**src/rtl/hier_icache_maint_sequencer.sv**
```systemverilog
// Fans one icache maintenance command out to all L2 banks, then to a mask of L1 caches.
// Latency: reqs one cycle after accept; done one cycle after the last ack (or timeout) of the final phase.
// Backpressure: cmd_ready_o only in IDLE; each target holds its req until it acks or the phase times out.
module hier_icache_maint_sequencer #(
    parameter int NB_CACHE_BANKS = 4,
    parameter int NB_CORES       = 9,
    parameter int TIMEOUT_CYCLES = 1024
) (
    input  logic                               clk_i,
    input  logic                               rst_i,
    input  logic                               cmd_valid_i,
    output logic                               cmd_ready_o,
    input  logic [2:0]                         cmd_op_i,
    input  logic [NB_CORES-1:0]                cmd_core_mask_i,
    input  logic [31:0]                        cmd_addr_i,
    output logic                               done_o,
    output logic                               err_o,
    output logic [NB_CACHE_BANKS+NB_CORES-1:0] err_pending_o,
    output logic [NB_CACHE_BANKS-1:0]          l2_enable_req_o,
    input  logic [NB_CACHE_BANKS-1:0]          l2_enable_ack_i,
    output logic [NB_CACHE_BANKS-1:0]          l2_disable_req_o,
    input  logic [NB_CACHE_BANKS-1:0]          l2_disable_ack_i,
    output logic [NB_CACHE_BANKS-1:0]          l2_flush_req_o,
    input  logic [NB_CACHE_BANKS-1:0]          l2_flush_ack_i,
    output logic [NB_CACHE_BANKS-1:0]          l2_sel_flush_req_o,
    input  logic [NB_CACHE_BANKS-1:0]          l2_sel_flush_ack_i,
    output logic [NB_CORES-1:0]                l1_flush_req_o,
    input  logic [NB_CORES-1:0]                l1_flush_ack_i,
    output logic [NB_CORES-1:0]                l1_sel_flush_req_o,
    input  logic [NB_CORES-1:0]                l1_sel_flush_ack_i,
    output logic [31:0]                        sel_flush_addr_o
);

    localparam int CNT_W = (TIMEOUT_CYCLES > 1) ? $clog2(TIMEOUT_CYCLES) : 1;

    localparam logic [2:0] OP_L2_ENABLE  = 3'd0;
    localparam logic [2:0] OP_L2_DISABLE = 3'd1;
    localparam logic [2:0] OP_L2_FLUSH   = 3'd2;
    localparam logic [2:0] OP_L1_FLUSH   = 3'd3;
    localparam logic [2:0] OP_FULL_FLUSH = 3'd4;
    localparam logic [2:0] OP_SEL_FLUSH  = 3'd5;

    typedef enum logic [1:0] {S_IDLE, S_L2_WAIT, S_L1_WAIT, S_DONE} state_t;

    state_t                              state_q, state_d;
    logic [2:0]                          op_q, op_d;
    logic [NB_CORES-1:0]                 mask_q, mask_d;
    logic [31:0]                         addr_q, addr_d;
    logic [NB_CACHE_BANKS-1:0]           l2_pend_q, l2_pend_d;
    logic [NB_CORES-1:0]                 l1_pend_q, l1_pend_d;
    logic [CNT_W-1:0]                    cnt_q, cnt_d;
    logic                                err_q, err_d;
    logic [NB_CACHE_BANKS+NB_CORES-1:0]  err_pend_q, err_pend_d;

    logic [NB_CACHE_BANKS-1:0]           l2_ack, l2_left;
    logic [NB_CORES-1:0]                 l1_ack, l1_left;
    logic                                has_l1, timeout_hit;

    // Only the ack bus matching the latched op can retire pending bits.
    always_comb begin
        l2_ack = '0;
        l1_ack = '0;
        case (op_q)
            OP_L2_ENABLE:  l2_ack = l2_enable_ack_i;
            OP_L2_DISABLE: l2_ack = l2_disable_ack_i;
            OP_L2_FLUSH:   l2_ack = l2_flush_ack_i;
            OP_L1_FLUSH:   l1_ack = l1_flush_ack_i;
            OP_FULL_FLUSH: begin
                l2_ack = l2_flush_ack_i;
                l1_ack = l1_flush_ack_i;
            end
            OP_SEL_FLUSH: begin
                l2_ack = l2_sel_flush_ack_i;
                l1_ack = l1_sel_flush_ack_i;
            end
            default: ;
        endcase
    end

    assign l2_left     = l2_pend_q & ~l2_ack;
    assign l1_left     = l1_pend_q & ~l1_ack;
    assign has_l1      = (op_q == OP_FULL_FLUSH) || (op_q == OP_SEL_FLUSH);
    assign timeout_hit = (TIMEOUT_CYCLES != 0) && (cnt_q == CNT_W'(TIMEOUT_CYCLES - 1));

    always_comb begin
        state_d    = state_q;
        op_d       = op_q;
        mask_d     = mask_q;
        addr_d     = addr_q;
        l2_pend_d  = l2_pend_q;
        l1_pend_d  = l1_pend_q;
        cnt_d      = cnt_q;
        err_d      = err_q;
        err_pend_d = err_pend_q;
        case (state_q)
            S_IDLE: begin
                if (cmd_valid_i) begin
                    op_d       = cmd_op_i;
                    mask_d     = cmd_core_mask_i;
                    addr_d     = cmd_addr_i;
                    cnt_d      = '0;
                    err_d      = 1'b0;
                    err_pend_d = '0;
                    case (cmd_op_i)
                        OP_L2_ENABLE, OP_L2_DISABLE, OP_L2_FLUSH,
                        OP_FULL_FLUSH, OP_SEL_FLUSH: begin
                            l2_pend_d = '1;
                            state_d   = S_L2_WAIT;
                        end
                        OP_L1_FLUSH: begin
                            l1_pend_d = cmd_core_mask_i;
                            state_d   = (cmd_core_mask_i == '0) ? S_DONE : S_L1_WAIT;
                        end
                        default: begin
                            err_d   = 1'b1;
                            state_d = S_DONE;
                        end
                    endcase
                end
            end
            S_L2_WAIT: begin
                l2_pend_d = l2_left;
                cnt_d     = cnt_q + 1'b1;
                if (l2_left == '0) begin
                    cnt_d = '0;
                    if (has_l1) begin
                        // An empty L1 mask skips the L1 phase entirely.
                        l1_pend_d = mask_q;
                        state_d   = (mask_q == '0) ? S_DONE : S_L1_WAIT;
                    end else begin
                        state_d = S_DONE;
                    end
                end else if (timeout_hit) begin
                    err_d      = 1'b1;
                    err_pend_d = {{NB_CORES{1'b0}}, l2_left};
                    l2_pend_d  = '0;
                    state_d    = S_DONE;
                end
            end
            S_L1_WAIT: begin
                l1_pend_d = l1_left;
                cnt_d     = cnt_q + 1'b1;
                if (l1_left == '0) begin
                    cnt_d   = '0;
                    state_d = S_DONE;
                end else if (timeout_hit) begin
                    err_d      = 1'b1;
                    err_pend_d = {l1_left, {NB_CACHE_BANKS{1'b0}}};
                    l1_pend_d  = '0;
                    state_d    = S_DONE;
                end
            end
            S_DONE:  state_d = S_IDLE;
            default: state_d = S_IDLE;
        endcase
    end

    always_ff @(posedge clk_i or posedge rst_i) begin
        if (rst_i) begin
            state_q    <= S_IDLE;
            op_q       <= '0;
            mask_q     <= '0;
            addr_q     <= '0;
            l2_pend_q  <= '0;
            l1_pend_q  <= '0;
            cnt_q      <= '0;
            err_q      <= 1'b0;
            err_pend_q <= '0;
        end else begin
            state_q    <= state_d;
            op_q       <= op_d;
            mask_q     <= mask_d;
            addr_q     <= addr_d;
            l2_pend_q  <= l2_pend_d;
            l1_pend_q  <= l1_pend_d;
            cnt_q      <= cnt_d;
            err_q      <= err_d;
            err_pend_q <= err_pend_d;
        end
    end

    // Pending registers are nonzero only inside their own phase, so reqs are gated by op alone.
    assign l2_enable_req_o    = (op_q == OP_L2_ENABLE)  ? l2_pend_q : '0;
    assign l2_disable_req_o   = (op_q == OP_L2_DISABLE) ? l2_pend_q : '0;
    assign l2_flush_req_o     = (op_q == OP_L2_FLUSH || op_q == OP_FULL_FLUSH) ? l2_pend_q : '0;
    assign l2_sel_flush_req_o = (op_q == OP_SEL_FLUSH)  ? l2_pend_q : '0;
    assign l1_flush_req_o     = (op_q == OP_L1_FLUSH || op_q == OP_FULL_FLUSH) ? l1_pend_q : '0;
    assign l1_sel_flush_req_o = (op_q == OP_SEL_FLUSH)  ? l1_pend_q : '0;

    assign sel_flush_addr_o = addr_q;
    assign cmd_ready_o      = (state_q == S_IDLE);
    assign done_o           = (state_q == S_DONE);
    assign err_o            = (state_q == S_DONE) && err_q;
    assign err_pending_o    = (state_q == S_DONE) ? err_pend_q : '0;

endmodule

```
**config.mk**
```make
export PLATFORM = ihp-sg13g2
export DESIGN_NAME = hier_icache_maint_sequencer
export DESIGN_NICKNAME = d
export VERILOG_FILES = /design/src/rtl/hier_icache_maint_sequencer.sv
export SDC_FILE = /design/constraint.sdc
export NUM_CORES = 1
export LEC_CHECK = 0
export BUFFER_PORTS_ARGS = -buffer_cell sg13g2_buf_4
export CAP_MARGIN = 5
export CORE_MARGIN = 18
export CORE_UTILIZATION = 40
export DETAILED_ROUTE_END_ITERATION = 16
export PLACE_DENSITY = 0.68
export SYNTH_ARGS = -nofsm -noshare
export SYNTH_HDL_FRONTEND = slang
export SYNTH_SLANG_ARGS = --single-unit
```
**constraint.sdc**
```tcl
create_clock -name clk_i -period 1.88 [get_ports clk_i]
set_clock_uncertainty 0.2 [all_clocks]
set_input_delay 0.094 -clock clk_i [delete_from_list [all_inputs] [get_ports clk_i]]
set_output_delay 0.094 -clock clk_i [all_outputs]
set_load 0.005 [all_outputs]
```
### Word level (Yosys, flattened, before mapping)

Index checks and enable logic that the tools add are counted.
Widths: inputs -> output; s select.

| cells by class | value |
|---|---|
| add/subtract/negate cells | 1 |
| multiply operators | 0 |
| div/mod/pow operators | 0 |
| $lt $le $gt $ge | 0 |
| equality and inequality tests | 23 |
| shifts and indexed selects | 0 |
| multiplexer cells | 46 |
| bitwise operators | 4 |
| reductions and logical operators | 23 |

Operators by type and width:

| kind | number |
|---|---|
| $mux 13 | 6 |
| $mux 9 | 8 |
| $pmux 13 s3 | 1 |
| $mux 4 | 8 |
| $mux 10 | 3 |
| $pmux 10 s3 | 1 |
| $logic_not 9->1 | 3 |
| $pmux 9 s3 | 1 |
| $pmux 9 s2 | 1 |
| $pmux 4 s4 | 1 |
| $ne 2x2->1 const B | 7 |
| $eq 3x2->1 const B | 4 |
| $eq 3x3->1 const B | 4 |
| $add 10x1->10 const B | 1 |
| $eq 10x10->1 const B | 1 |
| $and 9x9->9 | 1 |
| $not 9->9 | 1 |
| $mux 1 | 8 |
| $mux 2 | 4 |
| $pmux 2 s4 | 1 |
| $pmux 4 s2 | 1 |
| $eq 3x1->1 const B | 2 |
| $logic_not 3->1 | 2 |
| $reduce_and 6->1 | 1 |
| 20 further kinds | 26 |

| storage, ports and cells | value |
|---|---|
| flip-flop bits (word level) | 83 |
| latch bits | 0 |
| memory bits (writable) | 0 |
| bits in read-only memories | 0 |
| word-level logic and storage cells | 106 |
| memories | 0 |

### Depth between registers and ports, before layout

Gate-level depths: netlist of the first run.

| logic depth | value |
|---|---|
| depth in word-level cells | 8 |
| mapped depth | 10 |
| mapped depth without buffers | 6 |

### Worst setup path after synthesis of the first run

Ideal clock, no wire load.

| path | value |
|---|---|
| path kind | register to register |
| start point | register op_q[2] |
| end point | register err_pend_q[4] |
| setup time | 0.122 ns |
| arrival | 1.379 ns |
| setup slack | 0.179 ns |
| cell stages (with the launch flop) | 11 |
| path through | dfrbpq_1 buf_16 buf_16 mux2_1 a221oi_1 a22oi_1 and2_1 a221oi_1 buf_4 buf_16 mux2_1 |

| on the way | value |
|---|---|
| cells in the longest elaborated chain, start to end | 8 |
| elaborated cells on any way between the ends | 22 |
| those cells by class | eq/ne (7); mux (5); bitwise (4); reduce/logical (6) |

RTL lines:

| element | line | RTL |
|---|---|---|
| start: declaration | 46 | `logic [2:0] op_q, op_d;` |
| start signal: assignment | 171 | `op_q <= op_d;` |
| $eq 3x3->1 or $eq 3x2->1 (tied branches) | 63 | `case (op_q)` |
| $reduce_or 2->1 (no line) | n/a |  |
| $pmux 9 s2 or $pmux 4 s4 (tied branches) | 63 |  |
| $not 9->9 or $not 4->4 (tied branches) | 81, 80 |  |
| $and 9x9->9 or $and 4x4->4 (tied branches) | 81, 80 |  |
| $logic_not 9->1, or another cell as far along | 143 | `if (l1_left == '0) begin` |
| $ne 2x2->1 (no line) or $mux 13 (tied branches) | n/a |  |
| $reduce_and 6->1 (no line) or $pmux 13 s3 (tied branches) | n/a |  |
| end signal: assignment | 178 | `err_pend_q <= err_pend_d;` |
| end: declaration | 53 | `logic [NB_CACHE_BANKS+NB_CORES-1:0] err_pend_q, err_pend_d;` |

Several ways; a longest one is shown, not always the timed one. The select of a mux whose other input is x is not followed.
A chain may end at the register's enable or synchronous reset.

### Final worst setup path of the first run

| path | value |
|---|---|
| start point | register op_q[2] |
| end point | register l1_pend_q[3] |

| on the way | value |
|---|---|
| cells in the longest elaborated chain, start to end | 8 |
| elaborated cells on any way between the ends | 23 |
| those cells by class | eq/ne (7); mux (5); bitwise (4); reduce/logical (7) |

RTL lines:

| element | line | RTL |
|---|---|---|
| $eq 3x3->1 or $eq 3x2->1 (tied branches) | 63, 82 |  |
| $reduce_or 2->1 (no line) | n/a |  |
| $pmux 9 s2 or $pmux 4 s4 (tied branches) | 63 |  |
| $not 9->9 or $not 4->4 (tied branches) | 81, 80 |  |
| $and 9x9->9 or $and 4x4->4 (tied branches) | 81, 80 |  |
| $logic_not 9->1, or another cell as far along | 143 |  |
| $mux 9 or $ne 2x2->1 (tied branches) | n/a |  |
| $pmux 9 s3 or $reduce_and 5->1 (tied branches) | n/a |  |
| end signal: assignment | 175 | `l1_pend_q <= l1_pend_d;` |
| end: declaration | 50 | `logic [NB_CORES-1:0] l1_pend_q, l1_pend_d;` |

Several ways; a longest one is shown, not always the timed one.

==> out/qor.txt, run 1 <==
status: finished, violations left
failing checks: max-fanout violations
routed wire length: 21.7 mm
Storage cell area: 4070 sq um
main flop type after synthesis: dfrbpq_1
setup_tns: 0 ps
HPWL Detailed: 16.7 mm
Worst Path Max Fanout: 8
CTS max path bufs: 2
Filler cells: 961
Vias: 4314
LEAKAGE: 604 nW
clk sinks: 83
largest net degree at the start of global routing: 17
Layout Nets: 812
crit path kind: reg2reg
P&R area growth vs syn: 50.7%
Residual DRC: 0
Critical Path Source: op_q[2]
area occupied by multi-input gates: 3770 sq um
max_cap viols: 0
FMAX: 0.563 GHz
Gate Count Post-Synth: 461
CP startpoint kind: flop
CP endpoint kind: flop
GRT Total Usage: 0.0899
warning count from the yosys run: 1
Routed Antenna Nets: 0
TritonCTS clock tree: done
clock-pin slew on the worst setup and hold paths: 30 ps
share of layout cells above drive strength 1: 0.272
Clock Tree Root: buf_8
min Tclk post-route: 1780 ps
post-synthesis cell type count: 32
WL/cell: 29.3 microns
gpl congestion: 0.607
via-per-instance ratio: 5.81
Starting Density: 0.414
Die Ht: 180 microns
CORE AREA: 20100 sq um
Post-Syn Nets: 542
Tapcell Cnt: 0
First-pass DRT Iterations: 4
H-Tree Depth: 4
Worst-Skew Late Latency: 300 ps
Cell Rows: 37
worst relative slew slack: 0.851
Fin Hold WS: 25.0 ps
period utilisation layout: 0.944
Power, Total: 9.38 mW
DR iter-0 viols: 288
hold path start: l1_flush_ack_i[6]
number of global-route vias before repair: 4718
gr ovfl total: 0
Inserted Diodes: 0
IO Pins: 163
most frequent cells in the layout: buf_4 (165), dfrbpq_1 (81), and2_1 (73)
DIE AREA: 32500 sq um
Max Slew Vio Count: 0
syn_area_per_cell: 18.1 sq um
die width: 180 microns
Final setup viols: 0
post-synthesis sequential area ratio: 0.487
PwrDens: 746 nW/um^2
Mapped Area: 8340 sq um
Worst Path Arrival: 1740 ps
worst min path class: in2reg
total CTS buffers: 17
first-pass GRT wire length: 33.7 mm
pin slew with the least headroom to its limit: 373 ps
Max rail drop VDD: 9200 uV
Port Buffers: 162
Hold Fails Final Rpt: 0
most common cell after layout, fill and taps aside: buf_4
Layout Utilization: 0.624
Critical Path RT: 1850 ps
FF+latch count, synth: 83
reg-to-reg startpoint: op_q[2]
antenna violations before repair: 0
max-fanout violation count: 1
-- cells in the mapped netlist (6+ instances only) --
cell type / n / area share
a21oi_1: 20 / 0.022
nand2_1: 24 / 0.021
o21ai_1: 24 / 0.026
buf_2: 7 / 0.0076
nand3_1: 22 / 0.024
a21o_1: 8 / 0.012
dfrbpq_1: 83 / 0.49
a221oi_1: 6 / 0.010
a22oi_1: 21 / 0.027
xor2_1: 7 / 0.012
buf_1: 15 / 0.013
mux2_1: 66 / 0.14
and2_1: 73 / 0.079
nand3b_1: 10 / 0.015
inv_1: 21 / 0.014
nor2_1: 13 / 0.011
-- cell families (layout without fill, tap and decap cells) --
| group | count (synthesis) | count (layout) | synth area share |
|---|---|---|---|
| and+or+nand+nor | 171 | 171 | 0.191 |
| DFF | 83 | 83 | 0.487 |
| xor gates and xnor gates | 11 | 11 | 0.0191 |
| buffers and inverters | 51 | 332 | 0.0616 |
| muxes | 66 | 66 | 0.144 |
| AOI/OAI and AO/OA | 79 | 79 | 0.0978 |
-- cell type report --
type	instances	share of cell area
inverters	21	0.00924
clock buffers	17	0.0596
flip-flops and latches	83	0.324
clock inverters	13	0.00563
multi-input cells	327	0.300
repair buffers	281	0.302
-- state kept, by name, indices dropped and copies added (netlist names) --
register          count
l1_pend_q             9
sel_flush_addr_o     32
mask_q                9
cnt_q                10
op_q                  3
err_pend_q           13
err_q                 1
l2_pend_q             4
state_q               2
-- stage by stage --
step | setup WS [ps] | area, sq um | std cells
2_1_floorplan | 179 | 8340 | 461
3_3_place_gp | 92.6 | 10800 | 652
3_5_place_dp | 19.6 | 10800 | 652
4_1_cts | 14.1 | 12500 | 737
5_1_grt | -10.2 | 12600 | 742
6_report | 105 | 12600 | 742
-- power breakdown --
part | switching, mW | internal [mW] | total (mW)
Sequential | 0.393 | 3.43 | 3.82
Clock | 0.601 | 1.29 | 1.89
Combinational | 1.58 | 2.09 | 3.67
-- metal layers --
layer | GRT usage | up-vias | wire [microns] | share of wire
Metal4 | 0.00123 | 2 | 556 | 0.026
Metal1 | - | 2218 | - | -
Metal2 | 0.226 | 1993 | 11400 | 0.53
Metal3 | 0.143 | 101 | 9730 | 0.45
Metal5 | 0 | - | 11 | 0.00051
-- critical path, cell delays in order, from the launching register on --
cell and delay [ps]:
dfrbpq_2 190, buf_8 90, buf_1 100, nor3_2 160, a221oi_1 150, a22oi_1 160, nand3_1 120, a21oi_1 140
buf_4 170, mux2_1 180
-- final timing paths --
path                             endpoint  slack [ps]  cells after the start
setup / recovery             l1_pend_q[3]         100                      9
hold / removal             err_pend_q[10]          30                      5
setup reg to reg             l1_pend_q[3]         100                      9
hold reg to reg             err_pend_q[9]         100                      2
max in group asynchronous         op_q[2]         710                      5
min in group asynchronous        cnt_q[2]         230                      3
-- what timing repair did --
item	in CTS	in global routing
setup buffers	0	5
resized for setup	0	15
hold endpoints to repair	69	0
hold buffers	55	0
endpoints found under the setup margin	0	31
(Power assumes the default switching activity.)
==> run 2, diff against run 1 <==
--- a/config.mk
+++ b/config.mk
@@ -10,7 +10,7 @@
 export CORE_MARGIN = 18
 export CORE_UTILIZATION = 40
 export DETAILED_ROUTE_END_ITERATION = 16
-export PLACE_DENSITY = 0.68
+export PLACE_DENSITY = 0.65
 export SYNTH_ARGS = -nofsm -noshare
 export SYNTH_HDL_FRONTEND = slang
 export SYNTH_SLANG_ARGS = --single-unit
==> constraint.sdc (replaced) <==
create_clock -name clk_i -period 2.16 [get_ports clk_i]
set_clock_uncertainty 0.2 [all_clocks]
set_input_delay 0.108 -clock clk_i [delete_from_list [all_inputs] [get_ports clk_i]]
set_output_delay 0.108 -clock clk_i [all_outputs]
set_load 0.005 [all_outputs]
==> run 2 against run 1 <==
  * The flow still finishes with violations (max-fanout violations)
  * Combinational power shrank 20%
  * Clock power shrank 13%
  * Routed wire length shrank 1.7%
  * Power shrank 15%
  * Sequential share of layout area grew 0.68 points
  * Via count shrank 2.2%
  * Critical path type unchanged
  * Count of clock-buffer cells in the layout is the same
  * Fmax shrank 10%
  * Final cell count shrank 2.8%
  * Die area is the same
  * Sequential cell count is the same
==> out/qor.txt, run 2 (same netlist as run 1, synthesis figures left out) <==
die width: 180 microns
worst relative slew slack: 0.874
IO Pins: 163
Starting Density: 0.414
Worst-Skew Late Latency: 300 ps
first-pass GRT wire length: 33.1 mm
worst min path class: in2reg
max-fanout violation count: 1
Final setup viols: 0
Tapcell Cnt: 0
min Tclk post-route: 1980 ps
largest net degree at the start of global routing: 17
most frequent cells in the layout: buf_4 (163), dfrbpq_1 (82), and2_1 (73)
Power, Total: 7.93 mW
status: finished, violations left
Vias: 4217
CP startpoint kind: flop
placed cells: 640
most common cell after layout, fill and taps aside: buf_4
unrepaired setup endpoints after global routing: false
Critical Path RT: 2130 ps
pin slew with the least headroom to its limit: 316 ps
CORE AREA: 20100 sq um
clk sinks: 83
LEAKAGE: 612 nW
clock-pin slew on the worst setup and hold paths: 30 ps
Inserted Diodes: 0
HPWL Detailed: 16.5 mm
Layout Nets: 791
P&R area growth vs syn: 47.5%
period utilisation layout: 0.917
Layout Utilization: 0.611
gpl congestion: 0.589
DIE AREA: 32500 sq um
via-per-instance ratio: 5.85
fin worst setup slack: 180 ps
Fin Hold WS: 13.4 ps
area occupied by multi-input gates: 3760 sq um
Worst Path Arrival: 1950 ps
failing checks: max-fanout violations
Worst Path Max Fanout: 8
First-pass DRT Iterations: 4
Routed Antenna Nets: 0
crit path kind: reg2reg
Filler cells: 991
dpl cell area: 10600 sq um
gr ovfl total: 0
max_cap viols: 0
routed wire length: 21.4 mm
number of global-route vias before repair: 4620
GRT Total Usage: 0.0887
Die Ht: 180 microns
Max rail drop VDD: 19600 uV
DR iter-0 viols: 291
final std cells w/o fill: 721
DP Worst Slack: 108 ps
total CTS buffers: 17
Residual DRC: 0
Final Cell Area: 12300 sq um
Hold Fails Final Rpt: 0
Max Slew Vio Count: 0
H-Tree Depth: 4
share of layout cells above drive strength 1: 0.266
Cell Rows: 37
CP endpoint kind: flop
TritonCTS clock tree: done
Storage cell area: 4070 sq um
Clock Tree Root: buf_8
Port Buffers: 162
setup_tns: 0 ps
number of flip-flops in the largest register: 32
FMAX: 0.505 GHz
PwrDens: 644 nW/um^2
WL/cell: 29.6 microns
antenna violations before repair: 0
CTS max path bufs: 2
-- run 2: worst max-delay path: stages, from the launching register on --
cell	delay, ps
dfrbpq_2	240
buf_2	150
buf_1	170
nand3b_1	110
a21o_1	100
nand3_1	160
and4_1	170
a221oi_1	200
buf_2	180
mux2_1	170
-- run 2: cell type report --
| type | count | share of cell area |
|---|---|---|
| Clock inverter | 13 | 0.00575 |
| Sequential cell | 83 | 0.331 |
| Clock buffer | 17 | 0.0609 |
| Multi-Input combinational cell | 327 | 0.306 |
| Timing Repair Buffer | 260 | 0.288 |
| Inverter | 21 | 0.00929 |
-- run 2: path summary, 6_finish.rpt --
check	start	end	slack (ps)	cells after the start
max	op_q[2]	err_pend_q[5]	180	9
min	l2_flush_ack_i[0]	l2_pend_q[0]	10	5
max reg2reg	op_q[2]	err_pend_q[5]	180	9
min reg2reg	err_pend_q[1]	err_pend_q[1]	100	2
max in group asynchronous	rst_i	state_q[0]	840	5
min in group asynchronous	rst_i	sel_flush_addr_o[22]	350	3
-- run 2: routing by layer --
metal   wire length (microns)  vias up  global-route usage  share of wire
Metal1                      -     2180                   -              -
Metal2                  10900     1933               0.219           0.51
Metal3                   9820      100               0.143           0.46
Metal4                    565        4             0.00123          0.026
Metal5                     62        -                   0         0.0029
-- run 2: power by group --
group	switching, mW	internal (mW)	total, mW
Combinational	1.31	1.64	2.95
Clock	0.518	1.13	1.64
Sequential	0.347	2.98	3.33
-- run 2: what timing repair did --
item | in CTS | in global routing
hold endpoints to repair | 66 | 0
gates resized for setup | 0 | 3
setup buffers | 0 | 0
hold buffers | 51 | 0
setup endpoints to repair | 0 | 22
